$ cat src/rtl/elevator_call_dispatcher.sv
// Registers floor calls and issues collective (same-direction-first) target requests to the elevator controller.
// Optional REQ timeout compiled in with `define ELEVATOR_REQ_TIMEOUT_EN.
module elevator_call_dispatcher #(
  parameter int unsigned REQ_TIMEOUT = 8
) (
  input  logic       clk,
  input  logic       reset,
  input  logic [3:0] call_btn,
  input  logic [1:0] current_floor,
  input  logic       stopped,
  input  logic       door_open,
  input  logic       emergency_stop,
  output logic [1:0] target_floor,
  output logic       up_request,
  output logic       down_request,
  output logic [3:0] pending,
  output logic       busy
);

  localparam int unsigned NUM_FLOORS = 4;

  typedef enum logic [2:0] {
    S_IDLE,
    S_REQ,
    S_MOVE,
    S_DOOR,
    S_HOLD
  } state_t;

  state_t     state_q, state_d;
  logic [3:0] pending_q, pending_d;
  logic [1:0] target_q, target_d;
  logic       up_q, up_d;
  logic       down_q, down_d;
  logic       busy_q, busy_d;
  logic       dir_q, dir_d;

  logic [3:0] floor_mask, masked, clr;
  logic       has_above, has_below, sel_dir;
  logic [1:0] lo_above, hi_below, sel_floor;

`ifdef ELEVATOR_REQ_TIMEOUT_EN
  localparam logic [3:0] TIMEOUT_LAST = 4'(REQ_TIMEOUT - 1);
  logic [3:0] cnt_q, cnt_d;
`else
  localparam int unsigned unused_req_timeout = REQ_TIMEOUT;
`endif

  // Candidate targets: nearest pending floor above and below, current floor excluded
  always_comb begin
    floor_mask = 4'b0001 << current_floor;
    masked     = pending_q & ~floor_mask;
    has_above  = 1'b0;
    has_below  = 1'b0;
    lo_above   = 2'd0;
    hi_below   = 2'd0;
    for (int i = NUM_FLOORS - 1; i >= 0; i--) begin
      if (masked[i] && (2'(i) > current_floor)) begin
        has_above = 1'b1;
        lo_above  = 2'(i);
      end
    end
    for (int i = 0; i < NUM_FLOORS; i++) begin
      if (masked[i] && (2'(i) < current_floor)) begin
        has_below = 1'b1;
        hi_below  = 2'(i);
      end
    end
    if (dir_q == 1'b0) begin
      sel_floor = has_above ? lo_above : hi_below;
      sel_dir   = !has_above;
    end else begin
      sel_floor = has_below ? hi_below : lo_above;
      sel_dir   = has_below;
    end
  end

  always_comb begin
    state_d  = state_q;
    target_d = target_q;
    dir_d    = dir_q;
    up_d     = 1'b0;
    down_d   = 1'b0;
    clr      = 4'b0000;
`ifdef ELEVATOR_REQ_TIMEOUT_EN
    cnt_d    = 4'd0;
`endif
    case (state_q)
      S_IDLE: begin
        if (emergency_stop) begin
          state_d = S_HOLD;
        end else if (stopped && pending_q[current_floor]) begin
          clr = floor_mask;
        end else if (stopped && (masked != 4'b0000)) begin
          state_d  = S_REQ;
          target_d = sel_floor;
          dir_d    = sel_dir;
          up_d     = sel_floor > current_floor;
          down_d   = sel_floor < current_floor;
        end
      end
      S_REQ: begin
        if (emergency_stop) begin
          state_d = S_HOLD;
        end else if (!stopped) begin
          state_d = S_MOVE;
`ifdef ELEVATOR_REQ_TIMEOUT_EN
        end else if (cnt_q == TIMEOUT_LAST) begin
          state_d = S_IDLE;
        end else begin
          up_d   = up_q;
          down_d = down_q;
          cnt_d  = cnt_q + 4'd1;
        end
`else
        end else begin
          up_d   = up_q;
          down_d = down_q;
        end
`endif
      end
      S_MOVE: begin
        if (emergency_stop) begin
          state_d = S_HOLD;
        end else if (door_open) begin
          clr     = 4'b0001 << target_q;
          state_d = S_DOOR;
        end
      end
      S_DOOR: begin
        if (emergency_stop) begin
          state_d = S_HOLD;
        end else if (!door_open) begin
          state_d = S_IDLE;
        end
      end
      S_HOLD: begin
        if (!emergency_stop && stopped) begin
          state_d = S_IDLE;
        end
      end
      default: state_d = S_IDLE;
    endcase
    // Serve clear takes priority over a simultaneous press of the same button
    pending_d = (pending_q | call_btn) & ~clr;
    busy_d    = state_d != S_IDLE;
  end

  always_ff @(posedge clk or posedge reset) begin
    if (reset) begin
      state_q   <= S_IDLE;
      pending_q <= 4'b0000;
      target_q  <= 2'd0;
      up_q      <= 1'b0;
      down_q    <= 1'b0;
      busy_q    <= 1'b0;
      dir_q     <= 1'b0;
`ifdef ELEVATOR_REQ_TIMEOUT_EN
      cnt_q     <= 4'd0;
`endif
    end else begin
      state_q   <= state_d;
      pending_q <= pending_d;
      target_q  <= target_d;
      up_q      <= up_d;
      down_q    <= down_d;
      busy_q    <= busy_d;
      dir_q     <= dir_d;
`ifdef ELEVATOR_REQ_TIMEOUT_EN
      cnt_q     <= cnt_d;
`endif
    end
  end

  assign target_floor = target_q;
  assign up_request   = up_q;
  assign down_request = down_q;
  assign pending      = pending_q;
  assign busy         = busy_q;

endmodule

$ cat config.mk
export PLATFORM = asap7
export DESIGN_NAME = elevator_call_dispatcher
export DESIGN_NICKNAME = d
export VERILOG_FILES = /design/src/rtl/elevator_call_dispatcher.sv
export SDC_FILE = /design/constraint.sdc
export NUM_CORES = 1
export LEC_CHECK = 0
export BUFFER_PORTS_ARGS = -buffer_cell BUFx2_ASAP7_75t_R
export CAP_MARGIN = 10
export CELL_PAD_IN_SITES_DETAIL_PLACEMENT = 1
export CELL_PAD_IN_SITES_GLOBAL_PLACEMENT = 2
export CORE_MARGIN = 2
export CORE_UTILIZATION = 38
export CORNER = BC
export DETAILED_ROUTE_END_ITERATION = 10
export GPL_ROUTABILITY_DRIVEN = 0
export PLACE_DENSITY = 0.83
export REMOVE_ABC_BUFFERS = 1
export SKIP_LAST_GASP = 1
export SYNTH_ARGS = -nofsm -noshare
export SYNTH_HDL_FRONTEND = slang
export SYNTH_SLANG_ARGS = --single-unit
$ cat constraint.sdc
# times in ps, capacitances in fF
create_clock -name clk -period 520 [get_ports clk]
set_clock_uncertainty 10 [all_clocks]
set_input_delay 52 -clock clk [delete_from_list [all_inputs] [get_ports clk]]
set_output_delay 52 -clock clk [all_outputs]
set_load 1 [all_outputs]
Word level (Yosys, flattened, before mapping) --
Index checks and enable logic that the tools add are counted.
Word-level totals: word-level logic and storage cells 88, memories kept 0, bits in read-only memories 0, flip-flop bits (word level) 13, output and inout bits 9, input port bits 11, bits in writable memories 0, bits in latches 0
Operators by class: add/subtract/negate cells 0, reductions and logical operators 15, equal/unequal tests 5, multipliers 0, divide/modulo/power cells 0, multiplexer cells 43, $lt $le $gt $ge 9, shift-type cells 2, bitwise gates (word level) 7
Operator list (number):
- $mux 3 | 10
- $mux 1 | 17
- $mux 4 | 4
- $pmux 3 s5 | 1
- $mux 2 | 7
- $logic_and 1x1->1 | 9
- $and 4x4->4 | 2
- $not 4->4 | 2
- $pmux 4 s2 | 1
- $shl 1x2->4 const A | 2
- $eq 3x2->1 const B | 2
- $gt 2x2->1 const A | 2
- $lt 1x2->1 const A | 2
- $or 4x4->4 | 1
- $pmux 1 s2 | 2
- $reduce_and 4->1 | 1
- $reduce_bool 4->1 | 1
- $eq 3x1->1 const B | 1
- $eq 3x3->1 const B | 1
- $logic_not 3->1 | 1
- $lt 2x3->1 const B | 1
- $ne 3x3->1 const B | 1
- $reduce_bool 3->1 | 1
- $bmux 1 s2 | 1
- 6 further kinds | 8

Depth between registers and ports, before layout --
Gate-level depths: netlist of the first run.
depth in word-level cells 14, gate-level depth with buffers 8, gate-level depth less buffers 6

Worst setup path before layout of the first run --
No wires, ideal clock.
kind input port to flip-flop, from input current_floor[1], to register up_q (netlist: up_request), stages on the path 7, arrival 187.7 ps, path buffers 2, path slack 307.0 ps, library setup time 15.3 ps, required time 494.7 ps, cell sequence BUFx6f > OA211x2 > OR5x1 > AO21x1 > BUFx6f > OR3x2 > OAI21x1
On the way: longest elaborated chain between the ends 14, elaborated cells on any way between the ends 39, those cells by class order compare: 7; shift: 1; mux: 20; bitwise: 2; reduce/logical: 9
Ends and longest elaborated chain:
- start, declared | RTL line 9 | input logic [1:0] current_floor,
- $shl 1x2->4 | RTL line 51 | floor_mask = 4'b0001 << current_floor;
- $not 4->4 | RTL line 52 | masked = pending_q & ~floor_mask;
- $and 4x4->4 | RTL line 52
- $logic_and 1x1->1 (on tied branches) | RTL line 58, 64
- $mux 2, or another cell as far along (3 in a row) | RTL line 58 | if (masked[i] && (2'(i) > current_floor)) begin
- $mux 2 (on tied branches) | RTL line 70, 73
- $mux 2 | RTL line 69 | if (dir_q == 1'b0) begin
- $gt 2x2->1 | RTL line 98 | up_d = sel_floor > current_floor;
- $mux 1 | RTL line 94 | end else if (stopped && (masked != 4'b0000)) begin
- $mux 1 * | RTL line 92 | end else if (stopped && pending_q[current_floor]) begin
- $mux 1 * | RTL line 90 | if (emergency_stop) begin
- $pmux 1 s2 * | RTL line 88 | case (state_q)
- end signal, assigned | RTL line 165 | up_q <= up_d;
- end, declared | RTL line 33 | logic up_q, up_d;
Every way passes the cells marked *; elsewhere a longest branch is shown, timed or not. The select of a mux whose other input is x is not followed. A chain may end at the register's enable or synchronous reset.

Worst setup path after layout of the first run --
from register pending_q[3] (netlist: pending[3]), to register up_q (netlist: up_request)
On the way: longest elaborated chain between the ends 12, elaborated cells on any way between the ends 21, those cells by class order compare: 1; mux: 15; bitwise: 1; reduce/logical: 4
Ends and longest elaborated chain:
- start, declared | RTL line 31 | logic [3:0] pending_q, pending_d;
- start signal, assigned | RTL line 163 | pending_q <= pending_d;
- $and 4x4->4 | RTL line 52
- $logic_and 1x1->1 | RTL line 58
- $mux 2 or $mux 1 (tied branches) (3 in a row) | RTL line 58
- $mux 2 (on tied branches) | RTL line 70, 73
- $mux 2 | RTL line 69
- $gt 2x2->1 | RTL line 98
- $mux 1 | RTL line 94
- $mux 1 * | RTL line 92
- $mux 1 * | RTL line 90
- $pmux 1 s2 * | RTL line 88
Marked as above.

==> results of run 1 <==
-- sequential cells by signal, summed over array words and instances, names as in the netlist --
register,cells
up_request,1
busy,1
state_q,3
pending,4
target_floor,2
dir_q,1
down_request,1
-- layout make-up --
cell class | count | area (sq um)
tie | 13 | 0.569
multi-input combinational | 73 | 7.71
tap | 44 | 1.28
fill | 266 | 18.9
inverter | 15 | 0.714
sequential | 13 | 4.93
clock buffer | 4 | 0.452
timing repair buffer | 19 | 1.39
-- cells in the final DEF, fill, tap and decap left out --
master and n:
BUFx2 22, OA21x2 14, INVx1 13, DFFASRHQNx1 13, TIEHIx1 13, NAND2x1 8, OR4x1 8, AO21x1 8
NOR2x1 5, OA22x2 4, OA211x2 3, OR2x2 3, OR3x1 3, AOI21x1 3, AND2x2 2, AO32x1 2
OAI21x1 2, INVx2 1, AND3x1 1, INVx4 1, AND5x1 1, OR5x1 1, OAI22x1 1, OR3x2 1
AND2x4 1, AOI211x1 1, NAND3x2 1, BUFx12 1
-- path summary, 6_finish.rpt --
| kind | slack (ps) | cells after the start | endpoint | startpoint |
|---|---|---|---|---|
| min in group asynchronous | 25 | 2 | busy | reset |
| worst max register to register | 283 | 6 | up_request | pending[3] |
| worst min-delay path | 22 | 2 | pending[0] | call_btn[0] |
| worst max-delay path | 283 | 6 | up_request | pending[3] |
| worst min register to register | 29 | 1 | up_request | up_request |
| max in group asynchronous | 460 | 2 | pending[2] | reset |
-- per-layer routing --
metal,vias to the layer above,part of all wire
M3,46,0.48
M7,-,0
M6,0,0
M1,425,-
M5,0,0.036
M2,593,0.39
M4,13,0.094
-- cells by family after synthesis --
family                 after synthesis  synth area share
AOI/OAI and AO/OA                   38             0.296
buffers and inverters               21             0.107
DFF                                 13             0.347
other                                1           0.00308
and+or+nand+nor                     35             0.247
-- critical path: cells and delay by family (launching register included) --
| family | cells | cell delay, ps |
|---|---|---|
| AOI/OAI and AO/OA | 3 | 70 |
| DFF | 1 | 66 |
| and+or+nand+nor | 3 | 77 |
-- power by group through the flow --
| stage | logic (W) | registers [W] | clock network (W) |
|---|---|---|---|
| floorplan | 0.0000258 | 0.0000406 | 0 |
| detailed placement | 0.0000344 | 0.0000416 | 0 |
| CTS | 0.0000346 | 0.0000406 | 0.0000351 |
| finish | 0.0000343 | 0.0000406 | 0.0000345 |
| global placement | 0.0000341 | 0.0000416 | 0 |
| global route | 0.0000360 | 0.0000410 | 0.0000358 |
-- per-stage QoR --
stage          hold slack, ps  setup WS [ps]
6_report                 22.1            283
5_1_grt                  21.1            278
4_1_cts                  22.0            283
3_5_place_dp             29.0            260
3_3_place_gp             28.3            264
2_1_floorplan            26.9            296
==> results.toml, run 1 <==
[outcome]
status = "completed"

[global_routing]
grt_pass1_wl_microns = 490
grt_pass1_vias = 1048
grt_use_m4 = 0.0217
grt_util_m3 = 0.0748
grt.busiest_layer = "M2"
grt_max_degree = 16
overflow = 0
grtUsageTotal = 0.0377
gr-usage-m2 = 0.0763

[clocking]
cts_hold_buffers = 0
cts_buffers = 3
cts.sinks = 13
clk_pin_slew_ps = 20
htreeDepth = 1
clock_latency_ps = 32
cts_setup_buffers = 0
cts_resized = 0
cts_tree = "built"
cts_buffer_depth = 2
cts_root_buf = "BUFx2"

[setup_path]
critPathKind = "register to register"
worstPathRequired_ps = 530
path_cells = "NAND2x1 > OA211x2 > OR5x1 > AO21x1 > OR3x2 > OAI21x1"
slowest_stage = "DFFASRHQNx1"
path_max_fanout = 8
end_kind = "register"
crit_arrival_ps = 247
critical_path.max_stage_delay_ps = 66
cp-start-kind = "register"

[sta]
setup_tns_ps = 0
tightest_slew_ps = 80.5
fmax_mhz = 4220
slew_viol_final = 0
hold_viol = 0
rsz0062_at_grt = "false"
max_slew_margin = 0.748
fin_crit_ps = 237
period_share = 0.456
setup_violations = 0

[power]
switchingPower_w = 0.0000358
p_seq_frac = 0.371
p_int_w = 0.0000736
power.density_nw_per_um2 = 6420
switching_share = 0.327
leakage_nw = 9.17
combPwrFrac = 0.313
finalPower_w = 0.000109
peakVddDrop_mv = 1.89
p_clk_frac = 0.316

[placement]
hpwl_microns = 252
dp.cells = 177
io_buffers = 19
placed_cell_area_sq_um = 16.6

[synth]
seq_area_frac_synth = 0.347
ys.flop_type = "DFFASRHQNx1"
synth_area_leader_cell = "DFFASRHQNx1"
yosysWarnings = 1
synth_cell_types = 28
synth_most_common_cell = "OA21x2"
avgSynthCellArea_sq_um = 0.131
synth_area_leaders = "DFFASRHQNx1 (35%), OA21x2 (10%), OR4x1 (5.7%), BUFx6f (5.1%), AO21x1 (4.9%)"
synthArstFlopShare = 1.00
synth-seq-cells = 13
synthTopCellsByCount = "OA21x2 (14), DFFASRHQNx1 (13), INVx1 (13)"
synth_top_area_frac = 0.347
synth_area_sq_um = 14.2
synthCells = 108

[finish]
area_growth_pct = 20.0
diodes = 0
fin_nets = 149
layout-drive-gt1-share = 0.394
postLayoutCoreUtil = 0.474
fin_cells = 181
design_area_sq_um = 17.0

[drt]
drt_wl_total_microns = 309
wl_m4_microns = 29
viasPerCell = 5.95
wire_per_inst_microns = 1.71
ant_nets = 0
vias = 1077
drt_iter0_drc = 46
wl_m3_microns = 147
post-route-drc-count = 0
m2Wirelength_microns = 121
dr.pass1.iters = 4

[floorplanning]
die_w_microns = 10.1
start_util = 0.395
dieArea_sq_um = 102
num_rows = 22
die_h_microns = 10.1
ioPinCount = 20
core_sq_um = 35.9

[job]
drv_cap = 0

[hold_path]
min_path_type = "input port to register"
No activity file was read; power rests on OpenSTA's default activity.
==> inputs of run 2 (changes only) <==
--- a/config.mk
+++ b/config.mk
@@ -10,11 +10,11 @@
 export CELL_PAD_IN_SITES_DETAIL_PLACEMENT = 1
 export CELL_PAD_IN_SITES_GLOBAL_PLACEMENT = 2
 export CORE_MARGIN = 2
-export CORE_UTILIZATION = 38
+export CORE_UTILIZATION = 36
 export CORNER = BC
 export DETAILED_ROUTE_END_ITERATION = 10
 export GPL_ROUTABILITY_DRIVEN = 0
-export PLACE_DENSITY = 0.83
+export PLACE_DENSITY = 0.79
 export REMOVE_ABC_BUFFERS = 1
 export SKIP_LAST_GASP = 1
 export SYNTH_ARGS = -nofsm -noshare
==> constraint.sdc (replaced) <==
# times in ps, capacitances in fF
create_clock -name clk -period 230 [get_ports clk]
set_clock_uncertainty 10 [all_clocks]
set_input_delay 23 -clock clk [delete_from_list [all_inputs] [get_ports clk]]
set_output_delay 23 -clock clk [all_outputs]
set_load 1 [all_outputs]
==> run 2 against run 1 <==
Net effect:
- combinational power is 140% higher
- worst hold slack worse by 18 ps
- die area is 3.3% higher
- critical path type unchanged
- largest cell class unchanged
==> results.toml, run 2 (synthesis results as in run 1) <==
[sta]
tightest_slew_ps = 80.4
period_share = 0.939
hold_viol = 0
setup_violations = 0
fmax_mhz = 4630
fin_crit_ps = 216
max_slew_margin = 0.749
slew_viol_final = 0
rsz0062_at_grt = "false"
fin_hold_ws_ps = 4.45
setup_tns_ps = 0
setup_slack_ps = 14.1

[setup_path]
path_max_fanout = 7
path_cells = "NAND2x1 > OA211x2 > OR5x1 > AO21x1 > BUFx3 > NAND2x1 > AND2x4"
cpMostUsedCell = "NAND2x1"
cp.depth = 7
critPathKind = "register to register"
slowest_stage = "DFFASRHQNx1"
path_buf_inv = 1
worstRegToRegCells = 7
crit_family = "simple AND/OR/NAND/NOR gates"
crit_arrival_ps = 223
cp-start-kind = "register"
worstPathRequired_ps = 237
critical_path.max_stage_delay_ps = 59
end_kind = "register"

[finish]
final_common_cell = "BUFx2"
layout-drive-gt1-share = 0.447
area_growth_pct = 26.3
design_area_sq_um = 17.9
largest_reg_flops = 4
fillers = 268
final_cell_mix = "BUFx2 (29), OA21x2 (14), INVx1 (13), DFFASRHQNx1 (13), TIEHIx1 (13)"
postLayoutCoreUtil = 0.486
seqCellArea_sq_um = 4.93
multi_input_area_sq_um = 7.71
diodes = 0
fin_nets = 162

[job]
drv_cap = 0

[outcome]
status = "completed"

[placement]
io_buffers = 19
hpwl_microns = 272
placed_cell_area_sq_um = 17.2
dp_slack_ps = 15.6

[floorplanning]
die_h_microns = 10.3
num_rows = 22
ioPinCount = 20
dieArea_sq_um = 106
die_w_microns = 10.3
start_util = 0.385
core_sq_um = 36.9

[drt]
drt_wl_total_microns = 325
vias = 1129
ant_nets = 0
wire_per_inst_microns = 1.68
drt_iter0_drc = 25
dr.pass1.iters = 3
viasPerCell = 5.82
post-route-drc-count = 0

[power]
peakVddDrop_mv = 2.36
power.density_nw_per_um2 = 12500
p_seq_frac = 0.408
switching_share = 0.348
switchingPower_w = 0.0000779
p_clk_frac = 0.226
p_int_w = 0.000146
combPwrFrac = 0.366
leakage_nw = 10.1

[clocking]
clk_pin_slew_ps = 18
cts_buffer_depth = 2
cts_tree = "built"
clock_latency_ps = 31
cts_buffers = 3
cts_root_buf = "BUFx2"
htreeDepth = 1
cts.sinks = 13

[hold_path]
min_path_type = "input port to register"
hold_path_depth = 3

[global_routing]
grt_pass1_vias = 1119
grt_max_degree = 16
overflow = 0
grt_pass1_wl_microns = 523
grtUsageTotal = 0.0372
run 2: cell count changes in the layout (fill, tap and decap cells not counted), sizes merged:
cell,previous run,this run
BUF,23,36
run 2: metrics by stage:
stage | cells | total power [W]
detailed placement | 184 | 0.000174
global route | 194 | 0.000233
CTS | 194 | 0.000226
global placement | 184 | 0.000174
floorplan | 114 | 0.000150
finish | 194 | 0.000224
run 2: layer usage:
metal / wire length (microns) / global-route usage / vias up / part of all wire
M7: 0 / 0 / - / 0
M6: 0 / 0 / 0 / 0
M5: 9 / 0.00878 / 0 / 0.028
M4: 34 / 0.0227 / 12 / 0.10
M3: 156 / 0.0713 / 65 / 0.48
M2: 124 / 0.0782 / 602 / 0.38
M1: - / - / 450 / -
run 2: path summary, 6_finish.rpt:
check	from	endpoint	slack (ps)
worst min register to register	up_request	up_request	28
min in group asynchronous	reset	state_q[1]	10
worst min-delay path	stopped	state_q[2]	4
worst max-delay path	pending[3]	dir_q	14
worst max register to register	pending[3]	dir_q	14
max in group asynchronous	reset	busy	186
run 2: timing repair:
action	in CTS	in global routing
hold buffers	6	0
setup buffers	0	0
endpoints found under the setup margin	0	0
resized for setup	0	0
endpoints found under the hold margin	18	0
run 2: worst register-to-register path: cells and delay by family, from the launching register on:
| family | cells | stage delay [ps] |
|---|---|---|
| AND/OR/NAND/NOR | 4 | 68 |
| flip-flops | 1 | 59 |
| buffers and inverters | 1 | 21 |
| AO/OA/AOI/OAI | 2 | 45 |
run 2: layout make-up:
class / instances / area share
inverter: 15 / 0.0398
clock buffer: 4 / 0.0163
tap: 44 / 0.0715
tie: 13 / 0.0317
sequential: 13 / 0.275
timing repair buffer: 32 / 0.136
multi-input combinational: 73 / 0.430
run 2: power by group through the flow:
stage	Combinational, W	Clock [W]	Sequential, W
2_1_floorplan	0.0000583	0	0.0000918
3_3_place_gp	0.0000801	0	0.0000936
3_5_place_dp	0.0000804	0	0.0000935
4_1_cts	0.0000828	0.0000514	0.0000915
5_1_grt	0.0000862	0.0000538	0.0000925
6_report	0.0000820	0.0000507	0.0000914
==> inputs of run 3 (changes only) <==
--- a/config.mk
+++ b/config.mk
@@ -14,7 +14,9 @@
 export CORNER = BC
 export DETAILED_ROUTE_END_ITERATION = 10
 export GPL_ROUTABILITY_DRIVEN = 0
+export GPL_TIMING_DRIVEN = 0
 export PLACE_DENSITY = 0.79
+export RECOVER_POWER = 50
 export REMOVE_ABC_BUFFERS = 1
 export SKIP_LAST_GASP = 1
 export SYNTH_ARGS = -nofsm -noshare
==> run 3 against run 2 <==
Net effect:
- sequential share of layout area is 0.27 points higher
- global-route usage is 0.12 points higher
- clock-buffer cell count stayed put
- core utilization is 0.47 points lower
- via count is 0.62% higher
- first-iteration DRC count is 16% higher
- clock power is 55% higher
- cell count is 2.1% lower
- largest power group unchanged
- highest routed layer unchanged
==> results.toml, run 3 (synthesis results as in run 1) <==
[hold_path]
worstHoldStart = "door_open"
min_path_type = "input port to register"

[power]
power.density_nw_per_um2 = 14100
peakVddDrop_mv = 2.97
leakage_nw = 9.81

[global_routing]
grt_max_degree = 16
grtUsageTotal = 0.0384
grt_pass1_wl_microns = 529
overflow = 0
grt_pass1_vias = 1145

[drt]
vias = 1136
ant_nets = 0
wire_per_inst_microns = 1.78
drt_iter0_drc = 29
post-route-drc-count = 0
dr.pass1.iters = 2
viasPerCell = 5.98
drt_wl_total_microns = 339

[clocking]
clk_pin_slew_ps = 19
clock_latency_ps = 32
cts_buffer_depth = 2
cts_tree = "built"
cts_root_buf = "BUFx2"
cts_buffers = 3
cts.sinks = 13
htreeDepth = 1

[floorplanning]
ioPinCount = 20
die_h_microns = 10.3
num_rows = 22
dieArea_sq_um = 106
core_sq_um = 36.9
start_util = 0.385
die_w_microns = 10.3

[placement]
placed_cell_area_sq_um = 16.6
dp.cells = 177
hpwl_microns = 260
io_buffers = 19

[sta]
tightest_slew_ps = 81.5
setup_violations = 0
fin_hold_ws_ps = 2.60
fin_crit_ps = 219
fmax_mhz = 4560
max_slew_margin = 0.745
hold_viol = 0
period_share = 0.954
rsz0062_at_grt = "false"
slew_viol_final = 0

[setup_path]
slowest_stage = "DFFASRHQNx1"
r2r_start = "state_q[1]"
crit_arrival_ps = 229
startpoint = "state_q[1]"
worstPathRequired_ps = 240
critical_path.max_stage_delay_ps = 58
path_max_fanout = 8
end_kind = "register"
path_cells = "NAND2x1 > OR2x2 > OR5x1 > AO21x2 > OR3x2 > OAI21x1"
critPathKind = "register to register"
cp-start-kind = "register"

[finish]
layout-drive-gt1-share = 0.438
fin_nets = 158
final_cell_mix = "BUFx2 (28), OA21x2 (14), INVx1 (13), DFFASRHQNx1 (13), TIEHIx1 (13)"
multi_input_area_sq_um = 7.73
seqCellArea_sq_um = 4.93
largest_reg_flops = 4
fillers = 265
design_area_sq_um = 17.8
postLayoutCoreUtil = 0.481
fin_cells = 190
diodes = 0
area_growth_pct = 25.1
final_common_cell = "BUFx2"

[job]
drv_cap = 0

[outcome]
status = "completed"
[run 3: cell types whose count changed in the layout (fill, tap and decap cells not counted), sizes merged]
cell	previous run	this run
BUF	36	32
[run 3: final timing paths]
kind                               to  slack, ps  cells after the start
min in group asynchronous       dir_q          8                      3
setup / recovery           up_request         11                      6
max in group asynchronous  pending[1]        187                      3
setup reg to reg           up_request         11                      6
hold reg to reg            up_request         28                      1
hold / removal             state_q[1]          3                      3
[run 3: power by group]
part / switching [W] / total, W / internal (W)
clock network: 0.0000316 / 0.0000784 / 0.0000468
logic: 0.0000386 / 0.0000810 / 0.0000424
registers: 0.0000115 / 0.0000911 / 0.0000796
total: 0.0000818 / 0.000251 / 0.000169
[run 3: final cells by class]
type	count	share of cell area
Tap cell	44	0.0722
Sequential cell	13	0.278
Inverter	15	0.0402
Timing Repair Buffer	28	0.117
Clock buffer	4	0.0255
Multi-Input combinational cell	73	0.435
Tie cell	13	0.0320
[run 3: critical path: cells and delay by family, from the launching register on]
family,cells,cell delay (ps)
flip-flops,1,58
AND/OR/NAND/NOR,4,99
AO/OA/AOI/OAI,2,37
[run 3: metal layers]
metal	wire [microns]	track usage	vias up
M7	0	0	-
M6	0	0	0
M5	13	0.0141	0
M4	27	0.0215	15
M3	165	0.0767	39
M2	131	0.0747	640
M1	-	-	442
[run 3: what timing repair did]
item,CTS,global route
endpoints found under the setup margin,3,1
setup buffers,2,1
cloned,0,0
endpoints found under the hold margin,18,0
gates resized for setup,1,0
hold buffers,6,0
[run 3: metrics by stage]
step,setup slack [ps],TNS [ps],total power (W)
floorplan,5.73,0,0.000150
global placement,-7.14,-13.0,0.000170
detailed placement,-7.19,-13.1,0.000171
CTS,6.07,0,0.000251
global route,5.03,0,0.000259
finish,10.6,0,0.000251
